## src/rtl/transaction_sequencer.sv

```systemverilog
// transaction_sequencer: steps a transaction through NUM_STEPS travel/execute phase pairs, with a watchdog, abort and failure reporting
module transaction_sequencer #(
  parameter int NUM_STEPS   = 4,
  parameter int STEP_W      = 3,
  parameter int TIMEOUT_W   = 8,
  parameter int TIMEOUT_CYC = 200,
  parameter int CNT_W       = 16
) (
  input  logic              clock,
  input  logic              resetn,
  input  logic              start_transaction,
  input  logic              done_travel,
  input  logic              done_step,
  input  logic              step_fail,
  input  logic              abort,
  output logic [STEP_W-1:0] step,
  output logic [STEP_W-1:0] travel,
  output logic              busy,
  output logic              finished_transaction,
  output logic              failed,
  output logic [1:0]        fail_code,
  output logic [STEP_W-1:0] fail_step,
  output logic [CNT_W-1:0]  txn_count
);
  typedef enum logic [2:0] {S_IDLE, S_TRAVEL, S_EXEC, S_DONE, S_FAIL} state_t;
  localparam logic [STEP_W-1:0]    LAST_STEP = STEP_W'(NUM_STEPS);
  localparam logic [TIMEOUT_W-1:0] WD_LAST   = TIMEOUT_W'(TIMEOUT_CYC - 1);
  localparam bit                   WD_EN     = TIMEOUT_CYC != 0;
  state_t                r_state, w_next;
  logic [STEP_W-1:0]     r_idx, w_idx;
  logic [TIMEOUT_W-1:0]  r_wd;
  logic [1:0]            w_code;
  logic                  w_timeout, w_phase, w_accept;
  always_comb begin
    w_next    = r_state;
    w_idx     = r_idx;
    w_code    = 2'b00;
    w_timeout = WD_EN && (r_wd == WD_LAST);
    w_accept  = (r_state == S_IDLE) && start_transaction;
    case (r_state)
      S_IDLE: begin
        w_next = start_transaction ? S_TRAVEL : S_IDLE;
        w_idx  = start_transaction ? STEP_W'(1) : '0;
      end
      S_TRAVEL: begin
        w_next = (abort || (!done_travel && w_timeout)) ? S_FAIL : done_travel ? S_EXEC : S_TRAVEL;
        w_code = abort ? 2'b11 : 2'b10;
      end
      S_EXEC: begin
        w_code = abort ? 2'b11 : step_fail ? 2'b01 : 2'b10;
        if (abort || step_fail)
          w_next = S_FAIL;
        else if (done_step) begin
          w_next = (r_idx == LAST_STEP) ? S_DONE : S_TRAVEL;
          w_idx  = (r_idx == LAST_STEP) ? r_idx : r_idx + 1'b1;
        end else if (w_timeout)
          w_next = S_FAIL;
      end
      default: begin
        w_next = S_IDLE;
        w_idx  = '0;
      end
    endcase
    w_phase = (w_next == S_TRAVEL) || (w_next == S_EXEC);
  end
  // outputs are flopped from the next-state decode so they line up with r_state
  always_ff @(posedge clock or negedge resetn) begin
    if (!resetn) begin
      r_state              <= S_IDLE;
      r_idx                <= '0;
      r_wd                 <= '0;
      step                 <= '0;
      travel               <= '0;
      busy                 <= 1'b0;
      finished_transaction <= 1'b0;
      failed               <= 1'b0;
      fail_code            <= '0;
      fail_step            <= '0;
      txn_count            <= '0;
    end else begin
      r_state              <= w_next;
      r_idx                <= w_idx;
      r_wd                 <= (w_phase && w_next == r_state) ? r_wd + 1'b1 : '0;
      step                 <= w_phase ? w_idx : '0;
      travel               <= (w_next == S_TRAVEL) ? w_idx : '0;
      busy                 <= w_next != S_IDLE;
      finished_transaction <= w_next == S_DONE;
      failed               <= w_next == S_FAIL;
      if (w_accept) begin
        fail_code <= '0;
        fail_step <= '0;
      end else if (w_next == S_FAIL) begin
        fail_code <= w_code;
        fail_step <= r_idx;
      end
      if (w_next == S_DONE)
        txn_count <= txn_count + 1'b1;
    end
  end
endmodule

```

## config.mk

```make
export PLATFORM = ihp-sg13g2
export DESIGN_NAME = transaction_sequencer
export DESIGN_NICKNAME = d
export VERILOG_FILES = /design/src/rtl/transaction_sequencer.sv
export SDC_FILE = /design/constraint.sdc
export NUM_CORES = 1
export LEC_CHECK = 0
export ABC_AREA = 0
export BUFFER_PORTS_ARGS = -buffer_cell sg13g2_buf_2
export CAP_MARGIN = 40
export CORE_ASPECT_RATIO = 1.25
export CORE_MARGIN = 20
export CORE_UTILIZATION = 43
export CTS_CLUSTER_DIAMETER = 60
export DETAILED_ROUTE_END_ITERATION = 8
export PLACE_DENSITY = 0.62
export SYNTH_ARGS = -nofsm -noshare
export SYNTH_HDL_FRONTEND = slang
export SYNTH_SLANG_ARGS = --single-unit
```

## constraint.sdc

```tcl
create_clock -name clock -period 2.6 [get_ports clock]
set_input_delay 0.39 -clock clock [delete_from_list [all_inputs] [get_ports clock]]
set_output_delay 0.39 -clock clock [all_outputs]
set_load 0.05 [all_outputs]
```

Yosys cells after proc, flatten, opt, wreduce, memory -nomap -nowiden
Cells that the tools add are included.
Widths: inputs -> output; s select.
{ "totals": {"inputBits": 7, "reg_bits": 44, "word_cells": 56, "out_inout_bits": 30} }
{ "classes": {"eq_ne": 9, "addsub": 3, "mux": 23, "n_reduce_logical": 10} }
{ "op_table": {"columns": ["cell", "n"], "rows": [
  ["$mux 3", 11],
  ["$pmux 3 s3", 2],
  ["$add 16x1->16 const B", 1],
  ["$mux 2", 6],
  ["$eq 3x2->1 const B", 3],
  ["$add 8x1->8 const B", 1],
  ["$eq 8x8->1 const B", 1],
  ["$mux 8", 1],
  ["$eq 3x1->1 const B", 2],
  ["$eq 3x3->1 const B", 2],
  ["$pmux 2 s2", 1],
  ["$add 3x1->3 const B", 1],
  ["$eq 3x3->1", 1],
  ["$logic_and 1x1->1", 3],
  ["$logic_not 3->1", 1],
  ["$logic_or 1x1->1", 3],
  ["$reduce_bool 3->1", 1],
  ["$mux 1", 2],
  ["$reduce_bool 2->1", 1],
  ["$logic_not 1->1", 1]
]} }

Longest topological paths before layout
Gate-level depths: netlist of the first run.
{ "logic_depth": {"depth_word": 9, "depth_mapped": 8, "ltp_nobuf": 7} }

Worst setup path before layout of the first run
Ideal clock, no wire load.
{ "synth_timing": {"kind": "flip-flop to flip-flop", "startpoint": "register, netlist name failed", "endpoint": "register txn_count[6]", "setup_slack_ns": 1.036, "t_required_ns": 2.469, "synth_period_minus_slack_ns": 1.564, "n_path_buf": 2, "setup_ns": 0.131, "t_arrival_ns": 1.433, "path_stages_with_launch": 9, "cell_sequence": "dfrbpq_1 buf_4 nor4_1 a221oi_1 or3_2 inv_4 buf_8 nand3_1 xnor2_1"} }
{ "synth_rtl": {"columns": ["item", "line_no", "source"], "rows": [
  ["end signal: assignment", "97", "txn_count <= txn_count + 1'b1;"],
  ["end: declaration", "23", "output logic [CNT_W-1:0] txn_count"]
]} }

==> results of run 1 <==
[per-layer routing]
layer / vias to the layer above / GRT usage (%) / routed length, um
Metal1: 765 / - / -
Metal2: 617 / 12.23 / 3097
Metal3: 6 / 7.748 / 2602
Metal4: 0 / 0 / 28
Metal5: - / 0 / 0
[power groups by stage]
stage                     clock [W]  sequential (W)  combinational [W]
after floorplan                   0         0.00107          0.0000765
after global placement            0         0.00101           0.000211
after detailed placement          0         0.00101           0.000211
after CTS                  0.000288        0.000997           0.000212
after global routing       0.000316         0.00100           0.000223
final                      0.000280        0.000996           0.000209
[synth_stat cells, types with 2 or more instances]
| cell | number |
|---|---|
| sg13g2_a21oi_1 | 7 |
| sg13g2_a221oi_1 | 2 |
| sg13g2_a22oi_1 | 5 |
| sg13g2_and2_1 | 8 |
| sg13g2_buf_4 | 2 |
| sg13g2_dfrbpq_1 | 43 |
| sg13g2_inv_1 | 7 |
| sg13g2_mux2_1 | 2 |
| sg13g2_nand2_1 | 10 |
| sg13g2_nand2b_1 | 9 |
| sg13g2_nand3_1 | 9 |
| sg13g2_nand4_1 | 7 |
| sg13g2_nor2_1 | 21 |
| sg13g2_nor2b_1 | 4 |
| sg13g2_nor3_1 | 4 |
| sg13g2_nor4_1 | 3 |
| sg13g2_o21ai_1 | 2 |
| sg13g2_or4_1 | 2 |
| sg13g2_xnor2_1 | 23 |
| sg13g2_xor2_1 | 3 |
[registers in the layout, summed over array words and instances, names as in the netlist]
name                  count
r_wd                      8
step                      3
txn_count                16
r_state                   2
busy                      1
finished_transaction      1
fail_step                 3
r_idx                     3
travel                    3
fail_code                 2
failed                    1
[cell families (layout without fill, tap and decap cells)]
kind of cell,after synthesis,count (layout),synth area share [%]
DFF,43,43,59.51
xor gates and xnor gates,26,26,10.66
muxes,2,2,1.025
buffers and inverters,11,70,2.870
and+or+nand+nor,81,81,20.50
AOI/OAI and AO/OA,18,18,5.428
[critical path, cell delays in order, from the launching register on]
cell             delay [ns]
sg13g2_dfrbpq_1        0.21
sg13g2_buf_1           0.15
sg13g2_nor4_1          0.14
sg13g2_buf_1           0.17
sg13g2_a221oi_1        0.13
sg13g2_or3_2           0.26
sg13g2_inv_4           0.03
sg13g2_buf_1           0.14
sg13g2_buf_1           0.18
sg13g2_nand4_1         0.15
sg13g2_xnor2_1         0.12
[per-stage QoR]
| stage | hold WS, ns | instance area, um2 | setup slack (ns) |
|---|---|---|---|
| floorplan | 0.2799 | 3540 | 1.036 |
| global placement | 0.2721 | 3901 | 0.6996 |
| detailed placement | 0.2817 | 3901 | 0.6463 |
| CTS | 0.2897 | 4059 | 0.7859 |
| global route | 0.3181 | 4059 | 0.6285 |
| finish | 0.2853 | 4059 | 0.7881 |
[how the worst max path moves through the flow]
| stage | start | end | cells past startpoint |
|---|---|---|---|
| 6_report | failed | txn_count[7] | 10 |
| 2_1_floorplan | failed | txn_count[6] | 8 |
| 5_1_grt | failed | txn_count[11] | 10 |
| 4_1_cts | failed | txn_count[7] | 10 |
| 3_5_place_dp | abort | txn_count[7] | 10 |
| 3_3_place_gp | abort | txn_count[7] | 10 |
[layout make-up]
cell class	instances	area [um2]	area share, %
Clock inverter	5	27.22	0.6705
Timing Repair Buffer	48	413.7	10.19
Sequential cell	43	2107	51.90
Inverter	8	48.99	1.207
Clock buffer	9	130.6	3.219
Multi-Input combinational cell	127	1332	32.81
==> metrics, run 1 <==
worst reg2reg path endpoint=txn_count[7]; fraction of final layout cells sized beyond drive strength 1=20.00%; Max Clock Freq=551.9 MHz; top cell type by total area after synthesis=sg13g2_dfrbpq_1; most common cell after layout, fill and taps aside=sg13g2_dfrbpq_1; Die Y=141.4 um; via total after detailed routing=1,388; RR Startpoint=failed; WS Path Type=reg -> reg; CTS tree=built; startpoint type of the worst setup path=flop; Tapcells=0; leading post-synthesis cells by cell area=sg13g2_dfrbpq_1 60%, sg13g2_xnor2_1 9.4%, sg13g2_nor2_1 4.3%; synthesized net count=188; Maximum Capacitance Violations=0; synthesis warning total=1; number of hold violations in the final report=0; most common flop cell mapped by yosys=sg13g2_dfrbpq_1; number of fillers in the final layout=486; Worst EP required=2.71 ns; routed length per instance=23.87 um; CTS Hold Buffers Added=0; setup skew after layout=0.004051 ns; average cell area after synthesis=19.56 um2; maximum number of pins on one net before global-route repair=9; cell-internal power=0.001166 W; CTS Buffer Depth=2; post-CTS setup buffer count=0; 1st-pass router iterations=4; count of placed standard cells including taps=226; post-synth cell types=28; Seq/Total Area, Yosys=59.51%; slew at the pin closest to its max-slew limit=0.3402 ns; area of the mapped netlist=3540 um2; part of the total power dissipated in combinational logic=14.1%; setup slack of the most critical reg-to-reg path=0.79 ns; number of cells in the finished layout apart from fillers=240; via count of the first global-routing pass=1,488; part of the total power dissipated in sequential elements=67.1%; initial cell density of the core=44.67%; final core utilization=51.21%; Synth-to-Final Area Change=14.66%; highest ir drop seen on vdd=3.891 mV; Antenna Diode Count=0; net count of the finished layout=244; total clock buffers created by CTS=9; signal arrival time at the worst endpoint=1.92 ns; number of I/O port buffers=36; number of primary I/O pins=37; leakage power figure=252.7 nW; root buffer cell=sg13g2_buf_4; fin. max-slew vios=0; global-route usage over all layers=4.871%; cells resized by post-CTS repair=0; Relative slew margins=86.43%; total die area=17,140 um2; relative contribution of the clock network to total power=18.8%; result of the run=completed; endpoint of the worst hold-timing path=txn_count[15]; accumulated negative setup slack=0 ns; Net Sw Frac=21.43%; x dimension of the die=121.2 um; RSZ-0062 raised after global routing=false; Worst-Skew Late Latency=0.23 ns; Pwr per Cell Area=365.8 nW/um2; first-pass GRT wire length=8992 um; row count=26; post-synthesis cell count=181; final setup violating endpoints=0; 1st-iter DRT viols=72; clock period minus worst slack=1.812 ns; number of routed nets with antenna violations=0; clock slew seen by the registers of the worst setup and hold paths=0.05 ns; post-detailed-routing wire length=5728 um; Pwr Total=0.001485 W; number of antenna violations at the first check in global routing=0; clock tree sinks=43; pins over their fanout limit=0; area inside the core boundary=7925 um2; Worst Hold Class=reg -> reg; DRC violations left=0; cell count of the worst hold path=1; share of the clock period used by the worst path after layout=69.69%; DPL Wire Length=4413 um; area share of the largest cell type after synthesis=59.51%; final global-route overflow total=0; Placer Congestion=0.5061; worst r2r path cells=10; switching power=0.0003183 W; most frequent cells in the layout=43 x sg13g2_dfrbpq_1, 36 x sg13g2_buf_2, 23 x sg13g2_xnor2_1, 21 x sg13g2_nor2_1; worst-path maximum fanout=8; startpoint of the worst hold path=txn_count[15]; capturing element type of the critical path=flop; total number of H-tree levels=3; flip-flop and latch count after synthesis=43; number of vias per cell=5.783
(Power assumes the default switching activity.)
==> run 2, diff against run 1 <==
--- a/config.mk
+++ b/config.mk
@@ -5,7 +5,7 @@
 export SDC_FILE = /design/constraint.sdc
 export NUM_CORES = 1
 export LEC_CHECK = 0
-export ABC_AREA = 0
+export ABC_AREA = 1
 export BUFFER_PORTS_ARGS = -buffer_cell sg13g2_buf_2
 export CAP_MARGIN = 40
 export CORE_ASPECT_RATIO = 1.25
@@ -13,7 +13,7 @@
 export CORE_UTILIZATION = 43
 export CTS_CLUSTER_DIAMETER = 60
 export DETAILED_ROUTE_END_ITERATION = 8
-export PLACE_DENSITY = 0.62
+export PLACE_DENSITY = 0.65
 export SYNTH_ARGS = -nofsm -noshare
 export SYNTH_HDL_FRONTEND = slang
 export SYNTH_SLANG_ARGS = --single-unit
==> constraint.sdc (replaced) <==
create_clock -name clock -period 1.6 [get_ports clock]
set_input_delay 0.24 -clock clock [delete_from_list [all_inputs] [get_ports clock]]
set_output_delay 0.24 -clock clock [all_outputs]
set_load 0.05 [all_outputs]
==> run 2 against run 1 <==
  * Non-clock buffer count rose by 6
  * Sequential cell count did not move
  * Synthesized area rose by 0.82%
  * Total power rose by 78%
  * Clock power rose by 64%
  * Worst setup slack got worse by 0.61 ns
  * Critical endpoint is now txn_count[14]
==> metrics, run 2 <==
result of the run=completed (unchanged); CTS Hold Buffers Added=0 (unchanged); top cell type by total area after synthesis=sg13g2_dfrbpq_1 (unchanged); Synth-to-Final Area Change=16.83% (was 14.66%); total clock buffers created by CTS=9 (unchanged); via count of the first global-routing pass=1,594 (was 1,488); most frequently used cell type in the post-synthesis netlist=sg13g2_dfrbpq_1 (unchanged); Tapcells=0 (unchanged); startpoint type of the worst setup path=flop (unchanged); Worst EP required=1.71 ns (was 2.71 ns); first-pass GRT wire length=9741 um (was 8992 um); fraction of final layout cells sized beyond drive strength 1=20.79% (was 20.00%); post-detailed-routing wire length=5914 um (was 5728 um); most frequent cells in the layout=42 x sg13g2_dfrbpq_1, 38 x sg13g2_inv_1, 37 x sg13g2_buf_2, 28 x sg13g2_nor2_1, 24 x sg13g2_nand2_1 (was 43 x sg13g2_dfrbpq_1, 36 x sg13g2_buf_2, 23 x sg13g2_xnor2_1, 21 x sg13g2_nor2_1); startpoint of the worst hold path=r_wd[0] (was txn_count[15]); setup slack of the most critical reg-to-reg path=0.18 ns (was 0.79 ns); fin worst setup slack=0.1774 ns (was 0.7881 ns); x dimension of the die=121.5 um (was 121.2 um); final global-route overflow total=0 (unchanged); WS Path Type=reg -> reg (unchanged); Biggest register=txn_count (unchanged); global-route usage over all layers=5.211% (was 4.871%); Placer Congestion=0.4947 (was 0.5061); most common flop cell mapped by yosys=sg13g2_dfrbpq_1 (unchanged); 1st-pass router iterations=4 (unchanged); final setup violating endpoints=0 (unchanged); clock slew seen by the registers of the worst setup and hold paths=0.05 ns (about the same); pins over their fanout limit=0 (unchanged); Relative slew margins=89.76% (was 86.43%); share of the clock period used by the worst path after layout=88.91% (was 69.69%); Top Registers=txn_count (16), r_wd (8) (unchanged); total die area=17,230 um2 (was 17,140 um2); Pwr per Cell Area=634.5 nW/um2 (was 365.8 nW/um2); number of flip-flops under the largest register name=16 (unchanged); 1st-iter DRT viols=93 (was 72); synthesized net count=220 (was 188); post-synthesis cell count=213 (was 181); area share of the largest cell type after synthesis=59.03% (was 59.51%); worst setup timing slack at the placement stage=0.1284 ns (was 0.6463 ns); initial cell density of the core=44.77% (was 44.67%); RR Startpoint=txn_count[2] (was failed); clock period minus worst slack=1.423 ns (was 1.812 ns); highest ir drop seen on vdd=16.22 mV (was 3.891 mV); fin. max-slew vios=0 (unchanged); Worst Hold Class=reg -> reg (unchanged); CTS tree=built (unchanged); number of primary I/O pins=37 (unchanged); area of the mapped netlist=3569 um2 (was 3540 um2); root buffer cell=sg13g2_buf_4 (unchanged); Max Clock Freq=703.0 MHz (was 551.9 MHz); number of I/O port buffers=36 (unchanged); DPL Wire Length=4663 um (was 4413 um); CTS Buffer Depth=2 (unchanged); synthesis warning total=1 (unchanged); average cell area after synthesis=16.76 um2 (was 19.56 um2); Antenna Diode Count=0 (unchanged); worst r2r path cells=8 (was 10); number of vias per cell=5.362 (was 5.783); DRC violations left=0 (unchanged); most common cell after layout, fill and taps aside=sg13g2_dfrbpq_1 (unchanged); Worst-Skew Late Latency=0.23 ns (about the same); via total after detailed routing=1,496 (was 1,388); area inside the core boundary=7972 um2 (was 7925 um2); signal arrival time at the worst endpoint=1.53 ns (was 1.92 ns); slew at the pin closest to its max-slew limit=0.2567 ns (was 0.3402 ns); net count of the finished layout=283 (was 244); leakage power figure=256.8 nW (was 252.7 nW); Die Y=141.9 um (was 141.4 um); post-synth cell types=22 (was 28); endpoint of the worst hold-timing path=r_wd[0] (was txn_count[15]); routed length per instance=21.20 um (was 23.87 um); cell count of the worst hold path=1 (unchanged); Seq/Total Area, Yosys=59.03% (was 59.51%); worst reg2reg path endpoint=txn_count[14] (was txn_count[7]); row count=26 (unchanged); maximum number of pins on one net before global-route repair=9 (unchanged); cell types with the highest counts after synthesis=43 x sg13g2_dfrbpq_1, 33 x sg13g2_inv_1, 28 x sg13g2_nor2_1 (was 43 x sg13g2_dfrbpq_1, 23 x sg13g2_xnor2_1, 21 x sg13g2_nor2_1); setup skew after layout=0.003893 ns (was 0.004051 ns); number of antenna violations at the first check in global routing=0 (unchanged); RSZ-0062 raised after global routing=false (unchanged); accumulated negative setup slack=0 ns (unchanged); Maximum Capacitance Violations=0 (unchanged); leading post-synthesis cells by cell area=sg13g2_dfrbpq_1 59%, sg13g2_nor2_1 5.7%, sg13g2_inv_1 5.0% (was sg13g2_dfrbpq_1 60%, sg13g2_xnor2_1 9.4%, sg13g2_nor2_1 4.3%); flip-flop and latch count after synthesis=43 (unchanged); clock tree sinks=43 (unchanged); total number of H-tree levels=3 (unchanged); number of routed nets with antenna violations=0 (unchanged); capturing element type of the critical path=flop (unchanged); number of hold violations in the final report=0 (unchanged); worst-path maximum fanout=5 (was 8)
run 2: layout make-up:
type / count / area [um2]
sequential: 43 / 2108
clock inverter: 5 / 27.22
timing repair buffer: 54 / 459.0
fill: 451 / 3803
multi-input combinational: 133 / 1250
inverter: 35 / 194.1
clock buffer: 9 / 130.6
run 2: kinds of logic (layout without fill, tap and decap cells):
family | count (synthesis) | in the layout | share of synthesized area [%]
buffers and inverters | 37 | 103 | 5.948
AOI/OAI and AO/OA | 18 | 18 | 4.725
xor gates and xnor gates | 15 | 15 | 6.101
muxes | 1 | 1 | 0.5084
DFF | 43 | 43 | 59.03
and+or+nand+nor | 99 | 99 | 23.69
run 2: per-stage QoR:
step           power, W  instances  hold slack [ns]  util, %  area (um2)
3_5_place_dp   0.002208        261           0.2656    49.93        3981
4_1_cts        0.002665        275           0.2791    51.91        4139
5_1_grt        0.002756        279           0.2863    52.30        4169
6_report       0.002645        279           0.2734    52.30        4169
3_3_place_gp   0.002207        261           0.2560    49.93        3981
2_1_floorplan  0.002039        213           0.2453        -        3569
run 2: how the worst max path moves through the flow:
stage	from	to	slack (ns)	cells after the start
2_1_floorplan	txn_count[1]	txn_count[14]	0.19	8
3_3_place_gp	abort	r_wd[4]	0.11	11
3_5_place_dp	abort	r_wd[4]	0.13	11
4_1_cts	txn_count[1]	txn_count[14]	0.15	8
5_1_grt	txn_count[0]	txn_count[14]	0.007	8
6_report	txn_count[2]	txn_count[14]	0.18	8
run 2: timing repair:
action | CTS | global route
endpoints found under the setup margin | 0 | 3
setup buffers | 0 | 4
gates resized for setup | 0 | 1
run 2: power breakdown:
part           switching, W  internal, W
Combinational      0.000346     0.000158
Sequential        0.0000614      0.00162
Clock              0.000242     0.000216
Total              0.000649      0.00200
run 2: critical path: stages (launching register included):
cell and delay (ns):
sg13g2_dfrbpq_1 0.22, sg13g2_nand2_1 0.10, sg13g2_nor3_1 0.12, sg13g2_nand4_1 0.17
sg13g2_nor2b_1 0.11, sg13g2_nand3_1 0.14, sg13g2_nor3_2 0.18, sg13g2_nand3_1 0.15
sg13g2_xnor2_1 0.11
run 2: metal layers:
| layer | routed length (um) | global-route usage (%) | up-vias |
|---|---|---|---|
| Metal1 | - | - | 832 |
| Metal2 | 3338 | 13.01 | 635 |
| Metal3 | 2498 | 8.342 | 29 |
| Metal4 | 77 | 0 | 0 |
| Metal5 | 0 | 0 | - |
==> run 3, diff against run 2 <==
--- a/config.mk
+++ b/config.mk
@@ -8,11 +8,11 @@
 export ABC_AREA = 1
 export BUFFER_PORTS_ARGS = -buffer_cell sg13g2_buf_2
 export CAP_MARGIN = 40
-export CORE_ASPECT_RATIO = 1.25
 export CORE_MARGIN = 20
 export CORE_UTILIZATION = 43
 export CTS_CLUSTER_DIAMETER = 60
 export DETAILED_ROUTE_END_ITERATION = 8
+export GPL_TIMING_DRIVEN = 0
 export PLACE_DENSITY = 0.65
 export SYNTH_ARGS = -nofsm -noshare
 export SYNTH_HDL_FRONTEND = slang
==> run 3 against run 2 <==
  * Via count is 3.1% lower
  * Global-route usage is 0.16 points lower
  * Worst hold slack hardly changed
  * Cell count is 1.8% lower
  * Sequential power hardly changed
  * Utilization is 0.17 points higher
  * Worst setup slack worse by 0.040 ns
  * Total power is 0.35% lower
  * Critical path type unchanged
  * Largest power group unchanged
==> metrics, run 3 (synthesized netlist as in run 2, its figures left out) <==
result of the run=completed (unchanged); number of antenna violations at the first check in global routing=0 (unchanged); clock slew seen by the registers of the worst setup and hold paths=0.05 ns (about the same); row count=23 (was 26); total die area=17,190 um2 (was 17,230 um2); CTS tree=built (unchanged); total number of H-tree levels=3 (unchanged); pins over their fanout limit=0 (unchanged); number of fillers in the final layout=463 (was 451); maximum number of pins on one net before global-route repair=9 (unchanged); Worst Hold Class=reg -> reg (unchanged); number of vias per cell=5.292 (was 5.362); via total after detailed routing=1,450 (was 1,496); highest ir drop seen on vdd=5.155 mV (was 16.22 mV); clock period minus worst slack=1.463 ns (was 1.423 ns); Maximum Capacitance Violations=0 (unchanged); WS Path Type=reg -> reg (unchanged); Pwr Total=0.002636 W (was 0.002645 W); final setup violating endpoints=0 (unchanged); global-route usage over all layers=5.052% (was 5.211%); via count of the first global-routing pass=1,513 (was 1,594); number of flip-flops under the largest register name=16 (unchanged); post-detailed-routing wire length=5956 um (was 5914 um); Tapcells=0 (unchanged); Placer Congestion=0.4934 (was 0.4947); Worst EP required=1.70 ns (was 1.71 ns); capturing element type of the critical path=flop (unchanged); total clock buffers created by CTS=9 (unchanged); Pwr per Cell Area=637.0 nW/um2 (was 634.5 nW/um2); number of routed nets with antenna violations=0 (unchanged); fin. max-slew vios=0 (unchanged); signal arrival time at the worst endpoint=1.57 ns (was 1.53 ns); root buffer cell=sg13g2_buf_4 (unchanged); CTS Buffer Depth=2 (unchanged); number of hold violations in the final report=0 (unchanged); most common cell after layout, fill and taps aside=sg13g2_dfrbpq_1 (unchanged); net count of the finished layout=278 (was 283); Top Registers=txn_count (16), r_wd (8) (unchanged); initial cell density of the core=45.25% (was 44.77%); CTS Hold Buffers Added=0 (unchanged); Worst-Skew Late Latency=0.23 ns (about the same); first-pass GRT wire length=9439 um (was 9741 um); slew at the pin closest to its max-slew limit=0.3073 ns (was 0.2567 ns); x dimension of the die=131.1 um (was 121.5 um); number of primary I/O pins=37 (unchanged); Die Y=131.1 um (was 141.9 um); clock tree sinks=43 (unchanged); leakage power figure=251.2 nW (was 256.8 nW); most frequent cells in the layout=43 x sg13g2_dfrbpq_1, 39 x sg13g2_buf_2, 38 x sg13g2_inv_1, 28 x sg13g2_nor2_1, 23 x sg13g2_nand2_1 (was 42 x sg13g2_dfrbpq_1, 38 x sg13g2_inv_1, 37 x sg13g2_buf_2, 28 x sg13g2_nor2_1, 24 x sg13g2_nand2_1); startpoint type of the worst setup path=flop (unchanged); Relative slew margins=87.74% (was 89.76%); DRC violations left=0 (unchanged); Biggest register=txn_count (unchanged); area inside the core boundary=7887 um2 (was 7972 um2); worst-path maximum fanout=8 (was 5); DPL Wire Length=4592 um (was 4663 um); number of I/O port buffers=36 (unchanged); Antenna Diode Count=0 (unchanged); share of the clock period used by the worst path after layout=91.44% (was 88.91%); number of cells in the finished layout apart from fillers=274 (was 279); Max Clock Freq=683.5 MHz (was 703.0 MHz); count of placed standard cells including taps=258 (was 261); Synth-to-Final Area Change=15.96% (was 16.83%); fraction of final layout cells sized beyond drive strength 1=21.90% (was 20.79%); final core utilization=52.47% (was 52.30%); 1st-iter DRT viols=29 (was 93); final global-route overflow total=0 (unchanged); 1st-pass router iterations=4 (unchanged); routed length per instance=21.74 um (was 21.20 um); setup skew after layout=0.008868 ns (was 0.003893 ns)
-- run 3: cell types whose count changed in the layout (fill, tap and decap cells not counted), sizes merged --
cell,delta
buf,-5
-- run 3: worst max-delay path, stage by stage, from the launching register on --
cell,delay [ns]
sg13g2_dfrbpq_1,0.21
sg13g2_inv_2,0.04
sg13g2_nand3_1,0.19
sg13g2_nor2_1,0.09
sg13g2_nor2b_1,0.13
sg13g2_nor2b_1,0.05
sg13g2_nand2_2,0.06
sg13g2_nand2_2,0.10
sg13g2_buf_2,0.11
sg13g2_buf_2,0.12
sg13g2_nor3_1,0.12
sg13g2_xor2_1,0.12
-- run 3: final cells by class --
cell class / instances / area, um2 / share of cell area [%]
multi-input cells: 133 / 1254 / 30.29
clock buffers: 9 / 130.6 / 3.157
repair buffers: 47 / 408.2 / 9.864
clock inverters: 5 / 27.22 / 0.6576
plain buffers: 2 / 18.14 / 0.4384
flip-flops and latches: 43 / 2107 / 50.90
inverters: 35 / 194.1 / 4.691
-- run 3: what timing repair did --
item,CTS,global route
setup buffers,0,2
gates resized for setup,0,2
setup endpoints to repair,0,10
-- run 3: final timing paths --
path,start,to,slack [ns],cells after the start
min in group asynchronous,resetn,txn_count[0],0.45,3
worst max-delay path,failed,txn_count[7],0.14,11
worst min-delay path,r_wd[0],r_wd[0],0.27,1
max in group asynchronous,resetn,travel[0],0.96,3
worst min register to register,r_wd[0],r_wd[0],0.27,1
worst max register to register,failed,txn_count[7],0.14,11
-- run 3: per-layer routing --
metal,vias up,GRT usage (%),routed length [um],share of wire [%]
Metal5,-,0,0,0
Metal3,12,8.250,2642,44
Metal1,817,-,-,-
Metal4,0,0,59,0.99
Metal2,621,12.48,3253,55
-- run 3: through the flow --
stage                     setup WS (ns)  instance area (um2)  setup TNS [ns]  hold slack, ns
after floorplan                  0.1929                 3569               0          0.2453
after global placement           0.1490                 3896               0          0.2608
after detailed placement        0.03002                 3961               0          0.2645
after CTS                       0.03449                 4119               0          0.2778
after global routing           -0.02498                 4139        -0.04300          0.2913
final                            0.1370                 4139               0          0.2734
-- run 3: where the power goes --
| part | internal (W) | switching [W] | total [W] |
|---|---|---|---|
| clock | 0.000216 | 0.000244 | 0.000460 |
| sequential | 0.00162 | 0.0000618 | 0.00168 |
| combinational | 0.000154 | 0.000341 | 0.000495 |
| total | 0.00199 | 0.000646 | 0.00264 |
